[config.mk]
export PLATFORM = ihp-sg13g2
export DESIGN_NAME = dds_sweep_ctrl
export DESIGN_NICKNAME = d
export VERILOG_FILES = /design/src/rtl/dds_sweep_ctrl.sv
export SDC_FILE = /design/constraint.sdc
export NUM_CORES = 1
export LEC_CHECK = 0
export ABC_AREA = 0
export BUFFER_PORTS_ARGS = -buffer_cell sg13g2_buf_1
export CAP_MARGIN = 20
export CORE_MARGIN = 25
export CORE_UTILIZATION = 50
export CTS_BUF_LIST = sg13g2_buf_8
export DETAILED_ROUTE_END_ITERATION = 8
export PLACE_DENSITY = 0.86
export REMOVE_ABC_BUFFERS = 1
export SLEW_MARGIN = 40
export SYNTH_ARGS = -nofsm -noshare
export SYNTH_HDL_FRONTEND = slang
export SYNTH_SLANG_ARGS = --single-unit
[constraint.sdc]
create_clock -name wb_clk_i -period 2.2 [get_ports wb_clk_i]
set_clock_uncertainty 0.15 [all_clocks]
set_input_delay 0.22 -clock wb_clk_i [delete_from_list [all_inputs] [get_ports wb_clk_i]]
set_output_delay 0.22 -clock wb_clk_i [all_outputs]
set_load 0.005 [all_outputs]
[src/rtl/dds_sweep_ctrl.sv]
// Wishbone master that programs a simple_dds and steps TUNING_WORD from tw_start to tw_stop.
// Optional ack watchdog: define DDS_SWEEP_ACK_TIMEOUT_EN.
module dds_sweep_ctrl #(
  parameter int DATA_WIDTH     = 32,
  parameter int ADDR_WIDTH     = 16,
  parameter int DWELL_WIDTH    = 24,
  parameter int TIMEOUT_CYCLES = 16
) (
  input  logic                   wb_clk_i,
  input  logic                   wb_rst_i,
  input  logic                   start_i,
  input  logic                   stop_i,
  input  logic [1:0]             src_i,
  input  logic [1:0]             gain_i,
  input  logic [15:0]            offset_i,
  input  logic [15:0]            tw_start_i,
  input  logic [15:0]            tw_stop_i,
  input  logic [15:0]            tw_step_i,
  input  logic [DWELL_WIDTH-1:0] dwell_i,
  output logic [ADDR_WIDTH-1:0]  wb_addr_o,
  output logic [DATA_WIDTH-1:0]  wb_dat_o,
  output logic                   wb_we_o,
  output logic                   wb_stb_o,
  input  logic [DATA_WIDTH-1:0]  wb_dat_i,
  input  logic                   wb_ack_i,
  output logic                   busy_o,
  output logic                   done_o,
  output logic                   err_o,
  output logic [15:0]            cur_tw_o
);

  localparam logic [ADDR_WIDTH-1:0] A_READY = ADDR_WIDTH'(0);
  localparam logic [ADDR_WIDTH-1:0] A_EN    = ADDR_WIDTH'(1);
  localparam logic [ADDR_WIDTH-1:0] A_SRC   = ADDR_WIDTH'(2);
  localparam logic [ADDR_WIDTH-1:0] A_TW    = ADDR_WIDTH'(3);
  localparam logic [ADDR_WIDTH-1:0] A_GAIN  = ADDR_WIDTH'(4);
  localparam logic [ADDR_WIDTH-1:0] A_OFFS  = ADDR_WIDTH'(5);

  typedef enum logic [3:0] {
    S_IDLE, S_POLL, S_SRC, S_GAIN, S_OFFS, S_TW, S_EN, S_DWELL, S_STEP, S_DIS, S_DONE
  } state_t;

  state_t                 r_state;
  logic                   r_stb;
  logic                   r_we;
  logic [ADDR_WIDTH-1:0]  r_addr;
  logic [DATA_WIDTH-1:0]  r_dat;
  logic                   r_busy;
  logic                   r_done;
  logic [15:0]            r_cur_tw;
  logic                   r_abort;
  logic                   r_en_done;
  logic [1:0]             r_src;
  logic [1:0]             r_gain;
  logic [15:0]            r_offs;
  logic [15:0]            r_stop;
  logic [15:0]            r_step;
  logic [15:0]            r_cur;
  logic [DWELL_WIDTH-1:0] r_dwell;
  logic [DWELL_WIDTH-1:0] r_cnt;

`ifdef DDS_SWEEP_ACK_TIMEOUT_EN
  localparam int TO_W = $clog2(TIMEOUT_CYCLES + 1);
  localparam logic [TO_W-1:0] TO_LAST = TO_W'(TIMEOUT_CYCLES - 1);
  logic            r_err;
  logic [TO_W-1:0] r_to;
`endif

  logic                   w_bus_state;
  logic [ADDR_WIDTH-1:0]  w_addr;
  logic [DATA_WIDTH-1:0]  w_dat;
  logic                   w_we;
  logic                   w_ack;
  logic                   w_abort;
  logic [16:0]            w_nxt;
  logic                   w_step_end;
  logic [DWELL_WIDTH-1:0] w_dwell_ld;
  logic                   w_unused;

  assign w_ack      = r_stb & wb_ack_i;
  assign w_abort    = r_abort | stop_i;
  assign w_nxt      = {1'b0, r_cur} + {1'b0, r_step};
  assign w_step_end = (r_step == 16'd0) | w_nxt[16] | (w_nxt[15:0] > r_stop);
  assign w_dwell_ld = (r_dwell == '0) ? '0 : r_dwell - 1'b1;
  assign w_unused   = ^{wb_dat_i[DATA_WIDTH-1:1], TIMEOUT_CYCLES[0]};

  // Address/data of the transaction each bus state issues
  always_comb begin
    w_bus_state = 1'b1;
    w_addr      = A_READY;
    w_dat       = '0;
    w_we        = 1'b1;
    case (r_state)
      S_POLL:  w_we = 1'b0;
      S_SRC:   begin w_addr = A_SRC;  w_dat = DATA_WIDTH'(r_src);  end
      S_GAIN:  begin w_addr = A_GAIN; w_dat = DATA_WIDTH'(r_gain); end
      S_OFFS:  begin w_addr = A_OFFS; w_dat = DATA_WIDTH'(r_offs); end
      S_TW:    begin w_addr = A_TW;   w_dat = DATA_WIDTH'(r_cur);  end
      S_EN:    begin w_addr = A_EN;   w_dat = DATA_WIDTH'(1);      end
      S_DIS:   w_addr = A_EN;
      default: begin w_bus_state = 1'b0; w_we = 1'b0; end
    endcase
  end

  always_ff @(posedge wb_clk_i) begin
    if (wb_rst_i) begin
      r_state   <= S_IDLE;
      r_stb     <= 1'b0;
      r_we      <= 1'b0;
      r_addr    <= '0;
      r_dat     <= '0;
      r_busy    <= 1'b0;
      r_done    <= 1'b0;
      r_cur_tw  <= '0;
      r_abort   <= 1'b0;
      r_en_done <= 1'b0;
`ifdef DDS_SWEEP_ACK_TIMEOUT_EN
      r_err     <= 1'b0;
      r_to      <= '0;
`endif
    end else begin
      r_done <= 1'b0;
      if (stop_i && r_state != S_IDLE && r_state != S_DIS && r_state != S_DONE)
        r_abort <= 1'b1;

      // A bus state with strobe low has nothing outstanding: issue, or divert on abort
      if (w_bus_state && !r_stb) begin
        if (w_abort && r_state != S_DIS) begin
          r_state <= S_DIS;
        end else begin
          r_stb  <= 1'b1;
          r_addr <= w_addr;
          r_dat  <= w_dat;
          r_we   <= w_we;
        end
      end

      case (r_state)
        S_IDLE: if (start_i) begin
          r_src     <= src_i;
          r_gain    <= gain_i;
          r_offs    <= offset_i;
          r_stop    <= tw_stop_i;
          r_step    <= tw_step_i;
          r_cur     <= tw_start_i;
          r_dwell   <= dwell_i;
          r_abort   <= 1'b0;
          r_en_done <= 1'b0;
          r_busy    <= 1'b1;
          r_stb     <= 1'b1;
          r_addr    <= A_READY;
          r_we      <= 1'b0;
          r_dat     <= '0;
          r_state   <= S_POLL;
`ifdef DDS_SWEEP_ACK_TIMEOUT_EN
          r_err     <= 1'b0;
`endif
        end
        S_POLL: if (w_ack) begin
          r_stb <= 1'b0;
          if (w_abort)         r_state <= S_DIS;
          else if (wb_dat_i[0]) r_state <= S_SRC;
        end
        S_SRC:  if (w_ack) begin r_stb <= 1'b0; r_state <= w_abort ? S_DIS : S_GAIN; end
        S_GAIN: if (w_ack) begin r_stb <= 1'b0; r_state <= w_abort ? S_DIS : S_OFFS; end
        S_OFFS: if (w_ack) begin r_stb <= 1'b0; r_state <= w_abort ? S_DIS : S_TW;   end
        S_TW: if (w_ack) begin
          r_stb    <= 1'b0;
          r_cur_tw <= r_cur;
          if (w_abort)         r_state <= S_DIS;
          else if (!r_en_done) r_state <= S_EN;
          else begin r_state <= S_DWELL; r_cnt <= w_dwell_ld; end
        end
        S_EN: if (w_ack) begin
          r_stb     <= 1'b0;
          r_en_done <= 1'b1;
          if (w_abort) r_state <= S_DIS;
          else begin r_state <= S_DWELL; r_cnt <= w_dwell_ld; end
        end
        S_DWELL: begin
          if (w_abort)          r_state <= S_DIS;
          else if (r_cnt == '0) r_state <= S_STEP;
          else                  r_cnt   <= r_cnt - 1'b1;
        end
        S_STEP: begin
          if (w_abort || w_step_end) r_state <= S_DIS;
          else begin r_cur <= w_nxt[15:0]; r_state <= S_TW; end
        end
        S_DIS: if (w_ack) begin r_stb <= 1'b0; r_state <= S_DONE; end
        S_DONE: begin
          r_done  <= 1'b1;
          r_busy  <= 1'b0;
          r_state <= S_IDLE;
        end
        default: r_state <= S_IDLE;
      endcase

`ifdef DDS_SWEEP_ACK_TIMEOUT_EN
      // Watchdog overrides the state decision above
      if (r_stb && !wb_ack_i) r_to <= r_to + 1'b1;
      else                    r_to <= '0;
      if (r_stb && !wb_ack_i && r_to == TO_LAST) begin
        r_stb   <= 1'b0;
        r_err   <= 1'b1;
        r_to    <= '0;
        r_state <= S_DONE;
      end
`endif
    end
  end

  assign wb_addr_o = r_addr;
  assign wb_dat_o  = r_dat;
  assign wb_we_o   = r_we;
  assign wb_stb_o  = r_stb;
  assign busy_o    = r_busy;
  assign done_o    = r_done;
  assign cur_tw_o  = r_cur_tw;
`ifdef DDS_SWEEP_ACK_TIMEOUT_EN
  assign err_o     = r_err;
`else
  assign err_o     = 1'b0;
`endif

endmodule

---- After elaboration in Yosys (flattened, before gate mapping) ----
Cells that the tools add are included.
storage, ports and cells
  flip-flop bits (word level) ............. 190
  input bits .............................. 129
  output and inout bits ................... 69
  logic and storage cells ................. 137
operators by class
  $add $sub $neg .......................... 3
  magnitude comparators ................... 1
  eq/ne operators ......................... 21
  mux-type cells .......................... 64
  bitwise operators ....................... 5
  reductions and logical operators ........ 25
operators by type and width
  kind                     number
  $mux W24                 8
  $mux W32                 4
  $mux W16                 6
  $mux W4                  20
  $pmux W16 S5             1
  $pmux W24 S3             1
  $logic_not A24 Y1        2
  $sub A24 B1 Y24 const B  2
  $pmux W4 S10             1
  $pmux W16 S2             1
  $mux W1                  18
  $ne A2 B2 Y1 const B     9
  $add A16 B16 Y17         1
  $eq A4 B3 Y1 const B     4
  $gt A16 B16 Y1           1
  $logic_not A16 Y1        1
  $pmux W3 S5              1
  $eq A4 B4 Y1 const B     3
  $reduce_and A9 Y1        1
  $eq A4 B2 Y1 const B     2
  $ne A4 B4 Y1 const B     2
  $reduce_or A7 Y1         1
  $pmux W1 S2              3
  $reduce_and A3 Y1        2
  other kinds (15)         24

---- Logic depth before layout (Yosys ltp) ----
Gate-level depths: netlist of run 1.
  depth in word-level cells ............... 9
  gate-level depth with buffers ........... 18
  gate-level depth less buffers ........... 12

---- Least setup slack after synthesis of run 1 ----
Ideal clock, no wire load.
  path type ............................... register to register
  start ................................... register r_cur[2]
  end ..................................... register r_cur[12]
  library setup time ...................... 0.122 ns
  arrival time ............................ 2.074 ns
  required time ........................... 1.928 ns
  setup slack ............................. -0.146 ns
  stages on the path, launching flop included .. 18
  buffers on the path ..................... 5
  clock period less this slack ............ 2.346 ns
  cells stage by stage .................... dfrbpq_1 -> buf_8 -> or2_1 -> buf_1 -> and2_1 -> a21o_1 -> or3_1 -> buf_1 -> xnor2_1 -> a221oi_1 -> a21oi_1 -> or4_1 -> o21ai_1 -> a221oi_1 -> buf_4 -> o21ai_1 -> buf_8 -> mux2_1
between the ends
  longest elaborated chain between the ends .. 6
  elaborated cells between the ends (all ways) .. 9
  those cells by class .................... add/sub (1); order compare (1); eq/ne (1); mux (2); bitwise (2); reduce/logical (2)
ends and longest elaborated chain
  what                                            line  source
  start: declaration                              58    logic [15:0] r_cur;
  start signal: assignment                        145   r_cur <= tw_start_i;
  $add A16 B16 Y17 *                              82    assign w_nxt = {1'b0, r_cur} + {1'b0, r_step};
  $gt A16 B16 Y1 or $or A1 B1 Y1 (tied branches)  83    assign w_step_end = (r_step == 16'd0) | w_nxt[16] | (w_nxt[15:0] > r_stop);
  $or A1 B1 Y1                                    83
  $logic_or A1 B1 Y1                              186   if (w_abort || w_step_end) r_state <= S_DIS;
  $ne A2 B2 Y1 (no source line)                   -
  $reduce_and A4 Y1 (no source line)              -
Every way passes the cells marked *; elsewhere a longest branch is shown, timed or not. The select of a mux whose other input is x is not followed.
A chain may end at the register's enable or synchronous reset.

---- Worst setup path after layout of run 1 ----
  start ................................... register r_step[4]
  end ..................................... register r_cur[4]
between the ends
  longest elaborated chain between the ends .. 6
  elaborated cells between the ends (all ways) .. 10
  those cells by class .................... add/sub (1); order compare (1); eq/ne (1); mux (2); bitwise (2); reduce/logical (3)
ends and longest elaborated chain
  what                                                   line    source
  start: declaration                                     57      logic [15:0] r_step;
  start signal: assignment                               144     r_step <= tw_step_i;
  $add A16 B16 Y17 or $logic_not A16 Y1 (tied branches)  82, 83
  $gt A16 B16 Y1 or $or A1 B1 Y1 (tied branches)         83
  $or A1 B1 Y1                                           83
  $logic_or A1 B1 Y1                                     186
  $ne A2 B2 Y1 (no source line)                          -
  $reduce_and A4 Y1 (no source line)                     -
Several ways; a longest one is shown, not always the timed one. The select of a mux whose other input is x is not followed.

==> out/results.tsv, run 1 <==
stage	metric	value	unit
synthesis	synth_warnings	1	
final_layout	areaGrowthSynthToFinish	35.5	%
synthesis	syn_area	19600	sq um
floorplanning	tapCellCount	0	
synthesis	synth.area.top_cells	dfrbpq_1 (48%), mux2_1 (7.7%), o21ai_1 (6.2%)	
global_route	grt_pass1_vias	10800	
worst_setup_path	crit_path_max_fanout	7	
clock_tree	clk_path_buf_depth	3	
global_route	grtUsagemetal4	0.00933	
global_route	grt_pass1_wl	76.5	mm
synthesis	synth_simple_gate_area_frac	0.211	
floorplanning	die_area	61400	sq um
worst_setup_path	crit_path_frequent_cell	buf_1	
final_layout	layout-drive-gt1-share	0.0843	
floorplanning	die_h	248	microns
synthesis	synth_compound_area_frac	0.138	
final_layout	final_nets	2015	
clock_tree	numCtsBuffers	49	
outcome	outcome	finished, violations left	
timing	slew_headroom	0.805	
timing	setup-tns-final	-9.77	ns
synthesis	synth_mux_area_frac	0.0769	
worst_setup_path	cp-end-kind	flop	
synthesis	avgSynthCellArea	16.4	sq um
timing	max_freq	362	MHz
routing	drc_errors	0	
global_route	use_metal2	0.288	
place	gp_congestion	0.539	
final_layout	seqCellArea	9340	sq um
floorplanning	core.rowCount	51	
routing	first_pass_iters	5	
routing	drt-initial-drc-count	1039	
min_path	hold_path_class	in2reg	
timing	hold_viol_final	0	
clock_tree	clock_latency	0.31	ns
worst_setup_path	crit_path_start_kind	flop	
synthesis	synth_comb_area_leader	simple AND/OR/NAND/NOR gates	
clock_tree	htree_levels	5	
synthesis	synth_seq_cells	190	
timing	rsz0062_at_grt	yes	
place	placed_area	23100	sq um
clock_tree	cts-root-buf	buf_8	
global_route	grt_overflow	0	
global_route	antenna_found_initial	0	
clock_tree	clock_sinks	190	
timing	drv_fanout	1	
timing	setup_viol	40	
job	drv_cap	0	
power	cellLeakagePower	927	nW
timing	worst_pin_slew	0.488	ns
synthesis	synth_top_cell_by_area	dfrbpq_1	
place	io_buffers	165	
global_route	grtUsagemetal3	0.143	
global_route	grt_max_degree	17	
routing	vias_per_cell	6.15	
timing	worst_slack	-0.560	ns
place	post-dp-hpwl	36.4	mm
final_layout	antennaDiodeCount	0	
worst_setup_path	arrival	2.78	ns
synthesis	synth_xor_area_frac	0.0356	
floorplanning	die_w	248	microns
final_layout	multiInputGateArea	9120	sq um
global_route	grt-busiest-layer	Metal2	
routing	routed_wl	55.3	mm
worst_setup_path	cpPeakStageDelay	0.26	ns
floorplanning	ios	198	
routing	drtAntennaViolNets	0	
power	power_density	572	nW/um^2
floorplanning	core	38000	sq um
timing	period_needed	2.76	ns
floorplanning	initial_core_util	0.515	
synthesis	ys_seq_area_frac	0.476	
timing	drv_slew	0	
final_layout	fillers	1659	
final_layout	fin_area	26500	sq um
routing	vias	11600	
clock_tree	cts_tree	built	
worst_setup_path	path_class	reg2reg	
outcome	violations	max-fanout violations, negative setup slack	
worst_setup_path	cp_slowest_cell	a221oi_1	
global_route	grt_util_all_layers	0.106	
synthesis	synth_top_area_share	0.476	
routing	wire_per_inst	29.3	microns
timing	fin_crit_sh	1.25	
worst_setup_path	required	2.22	ns
synthesis	syn_inst	1194	
synthesis	netlist-cell-type-count	40	
clock_tree	clk_pin_slew	0.03	ns
worst_setup_path	reg2reg_slack	-0.56	ns
power	vdd_drop_max	0.0107	V
-- report_power, final --
group / internal (mW) / switching [mW] / total (mW)
Combinational: 2.88 / 3.26 / 6.14
Clock: 1.63 / 1.01 / 2.65
Sequential: 5.81 / 0.564 / 6.38
-- area by class of cell --
class	instances	area share
Tie cell	191	0.0523
Timing Repair Buffer	557	0.202
Multi-Input combinational cell	868	0.344
Inverter	29	0.00595
Clock buffer	49	0.0436
Clock inverter	2	0.000410
Sequential cell	190	0.352
-- sequential cells by signal, summed over array words and instances, names as in the netlist, 4 cells and up --
register   cells
cur_tw_o      16
r_cnt         24
r_cur         16
r_dwell       24
r_offs        16
r_state        4
r_step        16
r_stop        16
wb_addr_o     16
wb_dat_o      32
-- synth_stat cells --
| cell type | count |
|---|---|
| a21o_1 | 13 |
| a21o_2 | 1 |
| a21oi_1 | 54 |
| a21oi_2 | 1 |
| a221oi_1 | 16 |
| a22oi_1 | 53 |
| and2_1 | 48 |
| and3_1 | 8 |
| and4_1 | 3 |
| and4_2 | 1 |
| buf_1 | 69 |
| buf_16 | 1 |
| buf_2 | 14 |
| buf_4 | 12 |
| buf_8 | 9 |
| dfrbpq_1 | 190 |
| inv_1 | 29 |
| mux2_1 | 83 |
| nand2_1 | 114 |
| nand2_2 | 1 |
| nand2b_1 | 26 |
| nand2b_2 | 1 |
| nand3_1 | 27 |
| nand3b_1 | 10 |
| nand4_1 | 14 |
| nor2_1 | 106 |
| nor2_2 | 4 |
| nor2b_1 | 20 |
| nor3_1 | 35 |
| nor3_2 | 4 |
| nor4_1 | 8 |
| nor4_2 | 6 |
| o21ai_1 | 134 |
| or2_1 | 17 |
| or3_1 | 6 |
| or4_1 | 6 |
| tiehi | 1 |
| tielo | 1 |
| xnor2_1 | 29 |
| xor2_1 | 19 |
-- path summary, 6_finish.rpt --
path	cells past startpoint	from	end
setup / recovery	26	r_step[4]$_DFFE_PP_	r_cur[4]$_DFFE_PP_
hold / removal	4	tw_start_i[7]	r_cur[7]$_DFFE_PP_
setup reg to reg	26	r_step[4]$_DFFE_PP_	r_cur[4]$_DFFE_PP_
hold reg to reg	1	wb_addr_o[4]$_SDFF_PP0_	wb_addr_o[4]$_SDFF_PP0_
-- logic make-up after synthesis --
group | count (synthesis)
AOI/OAI and AO/OA | 272
xor gates and xnor gates | 48
other | 2
DFF | 190
buffers and inverters | 134
muxes | 83
and+or+nand+nor | 465
-- worst max-delay path, delay by kind of cell (launching register included) --
family                 cells  cell delay [ns]
buffers and inverters     20             1.47
AND/OR/NAND/NOR            4             0.45
AO/OA/AOI/OAI              2             0.35
flip-flops                 1             0.22
-- routing by layer --
layer | vias up | wire, microns
Metal1 | 5475 | -
Metal2 | 5320 | 28500
Metal3 | 807 | 20400
Metal4 | 4 | 6340
Metal5 | - | 7
-- metrics by stage --
| step | utilization | std cells | worst slack [ns] | hold slack [ns] | total power [mW] |
|---|---|---|---|---|---|
| 2_1_floorplan | - | 1278 | -1.79 | 0.113 | 9.44 |
| 3_3_place_gp | 0.607 | 1698 | -0.214 | 0.111 | 11.2 |
| 3_5_place_dp | 0.607 | 1698 | -0.297 | 0.112 | 11.4 |
| 4_1_cts | 0.678 | 1843 | -0.253 | 0.000258 | 14.4 |
| 5_1_grt | 0.697 | 1886 | -0.678 | 0.0342 | 15.8 |
| 6_report | 0.697 | 1886 | -0.560 | 0.0556 | 15.2 |
-- cell usage in the layout, fill, tap and decap left out, types with 19 or more instances in the layout --
| master | instances |
|---|---|
| nand3_1 | 27 |
| xnor2_1 | 29 |
| buf_2 | 23 |
| xor2_1 | 19 |
| mux2_1 | 83 |
| tiehi | 190 |
| nand2b_1 | 25 |
| a22oi_1 | 53 |
| buf_1 | 423 |
| and2_1 | 48 |
| dlygate4sd3_1 | 77 |
| buf_8 | 74 |
| nor3_1 | 30 |
| a21oi_1 | 53 |
| inv_1 | 31 |
| o21ai_1 | 134 |
| nor2_1 | 101 |
| nand2_1 | 113 |
| dfrbpq_1 | 174 |
-- what timing repair did --
action	4_1_cts	5_1_grt
endpoints found under the hold margin	77	0
endpoints found under the setup margin	28	42
setup buffers	18	44
pin swaps	30	60
hold buffers	77	0
gates resized for setup	35	60
(Power assumes the default switching activity.)
==> inputs of run 2 (changes only) <==
- CORE_UTILIZATION: 50 -> 40
- MAX_ROUTING_LAYER: unset -> Metal4
- PLACE_DENSITY: 0.86 -> 0.73
- REMOVE_ABC_BUFFERS: 1 -> unset
==> run 2 against run 1 <==
Against the previous run: first-iteration DRC count shrank 41%; worst setup slack gained 0.19 ns; sequential share of layout area up 0.62 points; sequential cell count unchanged; via count down 11%; critical path depth down 8; the run still ends with max-fanout violations, negative setup slack unresolved.
==> out/results.tsv, run 2 (synthesized netlist as in run 1, its figures left out) <==
stage	metric	value	unit
final_layout	layout_commonest_cell	buf_1	
clock_tree	htree_levels	5	
final_layout	seqCellArea	9330	sq um
timing	drv_slew	0	
final_layout	areaGrowthSynthToFinish	33.1	%
worst_setup_path	path_cells	buf_1 > a22oi_1 > o21ai_1 > o21ai_1 > buf_4 > buf_8 > a21oi_2 > buf_2 > nand4_1 > nand3_1 > xnor2_1 > buf_1 > nand2_1 > nand4_1 > a221oi_1 > buf_1 > mux2_1 > or2_1	
job	drv_cap	0	
final_layout	antennaDiodeCount	0	
min_path	hold_path_class	in2reg	
timing	worst_slack	-0.372	ns
timing	hold_viol_final	0	
timing	rsz0062_at_grt	yes	
worst_setup_path	arrival	2.61	ns
power	vdd_drop_max	0.00936	V
routing	wire_per_inst	25.5	microns
timing	whs	0.0164	ns
place	gp_congestion	0.639	
worst_setup_path	crit_path_max_fanout	6	
timing	max_freq	389	MHz
clock_tree	clk_pin_slew	0.03	ns
final_layout	largest_reg_flops	32	
global_route	antenna_found_initial	0	
global_route	grt_overflow	0	
min_path	hp-start	tw_step_i[3]	
worst_setup_path	cpPeakStageDelay	0.21	ns
floorplanning	core.rowCount	58	
timing	drv_fanout	1	
routing	vias	10300	
outcome	violations	max-fanout violations, negative setup slack	
worst_setup_path	crit_path_frequent_cell	buf_1	
timing	slew_headroom	0.801	
worst_setup_path	required	2.24	ns
timing	setup-tns-final	-5.75	ns
floorplanning	die_h	271	microns
clock_tree	cts_tree	built	
clock_tree	clock_latency	0.31	ns
worst_setup_path	crit_start	r_cur[1]$_DFFE_PP_	
worst_setup_path	path_class	reg2reg	
global_route	grt_util_all_layers	0.115	
routing	routed_wl	47.1	mm
global_route	grt_pass1_wl	71.3	mm
routing	drc_errors	0	
worst_setup_path	cp-end-kind	flop	
final_layout	final_cells	1846	
timing	worst_pin_slew	0.499	ns
global_route	grt_max_degree	17	
floorplanning	initial_core_util	0.405	
floorplanning	ios	198	
outcome	outcome	finished, violations left	
floorplanning	tapCellCount	0	
final_layout	final_nets	1974	
final_layout	final_cell_mix	buf_1 (390), tiehi (190), dfrbpq_1 (177)	
timing	fin_crit_sh	1.17	
worst_setup_path	r2r-start	r_cur[1]$_DFFE_PP_	
timing	period_needed	2.57	ns
final_layout	multiInputGateArea	9110	sq um
routing	vias_per_cell	5.58	
clock_tree	clock_sinks	190	
power	p_total	14.4	mW
worst_setup_path	cp_slowest_cell	a221oi_1	
place	io_buffers	165	
place	dp.cells	1690	
final_layout	final_util	0.539	
power	cellLeakagePower	1550	nW
routing	drt-initial-drc-count	610	
worst_setup_path	crit_path_start_kind	flop	
routing	first_pass_iters	5	
final_layout	fillers	2668	
clock_tree	numCtsBuffers	49	
global_route	grt_pass1_vias	10500	
floorplanning	die_area	73600	sq um
power	power_density	554	nW/um^2
clock_tree	cts-root-buf	buf_8	
place	post-dp-hpwl	36.6	mm
clock_tree	clk_path_buf_depth	3	
routing	drtAntennaViolNets	0	
timing	setup_viol	18	
floorplanning	core	48300	sq um
final_layout	layout-drive-gt1-share	0.0791	
floorplanning	die_w	271	microns
## run 2: routing by layer
layer	wire length, microns	vias to the layer above	GRT usage
Metal3	18600	318	0.121
Metal4	2150	0	0.00288
Metal1	-	5387	-
Metal2	26400	4604	0.219
Metal5	0	-	-
## run 2: final timing paths
path | endpoint | slack, ns | cells past startpoint
max | r_cur[9]$_DFFE_PP_ | -0.37 | 18
min | r_step[3]$_DFFE_PP_ | 0.02 | 2
max reg2reg | r_cur[9]$_DFFE_PP_ | -0.37 | 18
min reg2reg | wb_dat_o[27]$_SDFF_PP0_ | 0.12 | 1
## run 2: timing repair
item	CTS	global route
hold buffers	74	1
endpoints found under the hold margin	74	1
setup endpoints to repair	40	42
setup buffers	32	17
pin swaps	41	42
resized for setup	39	27
## run 2: final cells by class
cell class / instances / area share
flip-flops and latches: 190 / 0.358
tie cells: 191 / 0.0532
repair buffers: 516 / 0.188
inverters: 29 / 0.00606
multi-input cells: 868 / 0.350
clock inverters: 3 / 0.000627
clock buffers: 49 / 0.0444
## run 2: critical path, delay by kind of cell, from the launching register on
family | cells | cell delay (ns)
flops | 1 | 0.19
compound gates | 5 | 0.60
buf+inv | 6 | 0.70
xor+xnor | 1 | 0.17
simple gates | 5 | 0.46
mux | 1 | 0.19
## run 2: metrics by stage
stage	area, sq um	worst slack (ns)
4_1_cts	25700	-0.316
3_3_place_gp	23000	-0.294
6_report	26000	-0.372
3_5_place_dp	23000	-0.369
5_1_grt	26000	-0.586
2_1_floorplan	21000	-0.135
## run 2: power by group
part | internal, mW | switching [mW] | total (mW)
clock | 1.64 | 1.01 | 2.64
combinational | 2.68 | 2.81 | 5.49
sequential | 5.81 | 0.495 | 6.31
total | 10.1 | 4.31 | 14.4
==> inputs of run 3 (changes only) <==
- PLACE_DENSITY: 0.73 -> 0.71
- clock period: 2.2 -> 3.31 ns (I/O delays scaled with it)
==> run 3 against run 2 <==
Against the previous run: the flow finishes with violations (max-fanout violations); largest power group unchanged; via count shrank 8.2%; cell count shrank 13%; sequential power shrank 33%; wire length shrank 9.0%; power shrank 39%; register-to-register slack gained 0.69 ns; clock power shrank 33%; sequential share of layout area grew 4.4 points; critical path type unchanged; final area shrank 11%.
==> out/results.tsv, run 3 (synthesized netlist as in run 1, its figures left out) <==
stage	metric	value	unit
place	post-dp-hpwl	34.2	mm
final_layout	layout_commonest_cell	buf_1	
routing	drtAntennaViolNets	0	
global_route	grt_max_degree	17	
clock_tree	ctsResizeCount	0	
worst_setup_path	path_cells	a22oi_1 > o21ai_1 > o21ai_1 > a21oi_2 > o21ai_1 > nand4_1 > a21oi_1 > or4_1 > o21ai_1 > a221oi_1 > buf_1 > buf_1 > mux2_1 > or2_1	
outcome	violations	max-fanout violations	
worst_setup_path	crit_path_start_kind	flop	
timing	setup-tns-final	0	ns
global_route	antenna_found_initial	0	
timing	drv_fanout	1	
clock_tree	htree_levels	5	
floorplanning	initial_core_util	0.405	
timing	drv_slew	0	
worst_setup_path	cp_top_family	compound AO/OA/AOI/OAI gates	
final_layout	final_cell_mix	buf_1 (262), dfrbpq_1 (190), tiehi (190)	
outcome	outcome	finished, violations left	
place	io_buffers	165	
worst_setup_path	cp_slowest_cell	o21ai_1	
floorplanning	core	48300	sq um
place	gp_congestion	0.639	
power	p_total	8.80	mW
final_layout	multiInputGateArea	9030	sq um
job	drv_cap	0	
floorplanning	die_h	271	microns
worst_setup_path	cp.depth	14	
clock_tree	cts-root-buf	buf_8	
worst_setup_path	path_class	reg2reg	
timing	rsz0062_at_grt	no	
final_layout	fillers	2861	
final_layout	layout-drive-gt1-share	0.0437	
worst_setup_path	required	3.35	ns
clock_tree	cts_hold_buf	0	
worst_setup_path	arrival	3.03	ns
timing	worst_pin_slew	0.538	ns
place	pre_cts_slack	0.408	ns
clock_tree	clock_latency	0.31	ns
final_layout	final_util	0.479	
worst_setup_path	crit_path_frequent_cell	o21ai_1	
floorplanning	die_w	271	microns
routing	vias	9463	
routing	wire_per_inst	26.8	microns
clock_tree	clk_path_buf_depth	3	
routing	routed_wl	42.8	mm
timing	setup_viol	0	
routing	vias_per_cell	5.91	
worst_setup_path	rr_worst_depth	14	
floorplanning	core.rowCount	58	
power	vdd_drop_max	0.00444	V
power	cellLeakagePower	1680	nW
final_layout	seqCellArea	9310	sq um
routing	drc_errors	0	
timing	whs	0.0304	ns
timing	fin_crit_sh	0.905	
timing	worst_slack	0.314	ns
final_layout	fin_area	23100	sq um
clock_tree	clk_pin_slew	0.03	ns
worst_setup_path	cp-end-kind	flop	
final_layout	final_nets	1730	
final_layout	largest_reg_flops	32	
floorplanning	tapCellCount	0	
timing	period_needed	3.00	ns
final_layout	areaGrowthSynthToFinish	18.1	%
global_route	grt_pass1_wl	65.4	mm
timing	hold_viol_final	0	
worst_setup_path	cp_num_buf_inv	2	
worst_setup_path	cpPeakStageDelay	0.34	ns
final_layout	antennaDiodeCount	0	
timing	max_freq	334	MHz
routing	drt-initial-drc-count	564	
floorplanning	ios	198	
min_path	hold_path_class	in2reg	
clock_tree	clock_sinks	190	
floorplanning	die_area	73600	sq um
min_path	hold_path_depth	3	
global_route	grt_pass1_vias	9461	
timing	slew_headroom	0.785	
clock_tree	cts_tree	built	
clock_tree	cts_setup_buffers	0	
worst_setup_path	crit_path_max_fanout	8	
power	power_density	381	nW/um^2
place	dp.cells	1542	
clock_tree	numCtsBuffers	49	
place	placed_area	21800	sq um
final_layout	final_cells	1601	
routing	first_pass_iters	5	
global_route	grt_util_all_layers	0.106	
global_route	grt_overflow	0	
==> run 3: layer usage <==
| metal | wire length [microns] | vias to the layer above | GRT usage |
|---|---|---|---|
| Metal5 | 0 | - | - |
| Metal4 | 1670 | 0 | 0.00241 |
| Metal3 | 17900 | 274 | 0.116 |
| Metal2 | 23200 | 4278 | 0.198 |
| Metal1 | - | 4911 | - |
==> run 3: worst reg2reg max path, stage delays in order, from the launching register on <==
cell and delay [ns]:
dfrbpq_1 0.24, a22oi_1 0.15, o21ai_1 0.09, o21ai_1 0.34
a21oi_2 0.23, o21ai_1 0.26, nand4_1 0.18, a21oi_1 0.11
or4_1 0.14, o21ai_1 0.13, a221oi_1 0.18, buf_1 0.20
buf_1 0.17, mux2_1 0.18, or2_1 0.11
==> run 3: final timing paths <==
| kind | startpoint | end | slack, ns |
|---|---|---|---|
| max reg2reg | r_step[1]$_DFFE_PP_ | r_cur[9]$_DFFE_PP_ | 0.31 |
| min reg2reg | wb_addr_o[15]$_SDFF_PP0_ | wb_addr_o[15]$_SDFF_PP0_ | 0.12 |
| min | tw_step_i[13] | r_step[13]$_DFFE_PP_ | 0.03 |
| max | r_step[1]$_DFFE_PP_ | r_cur[9]$_DFFE_PP_ | 0.31 |
==> run 3: power breakdown <==
part | total, mW | internal (mW) | switching (mW)
Combinational | 2.77 | 1.22 | 1.55
Sequential | 4.25 | 3.85 | 0.399
Clock | 1.78 | 1.09 | 0.687
==> run 3: layout make-up <==
cell class / count / area share
Tie cell: 191 / 0.0600
Clock buffer: 49 / 0.0500
Inverter: 29 / 0.00683
Sequential cell: 190 / 0.403
Timing Repair Buffer: 272 / 0.0893
Multi-Input combinational cell: 868 / 0.391
Clock inverter: 2 / 0.000471
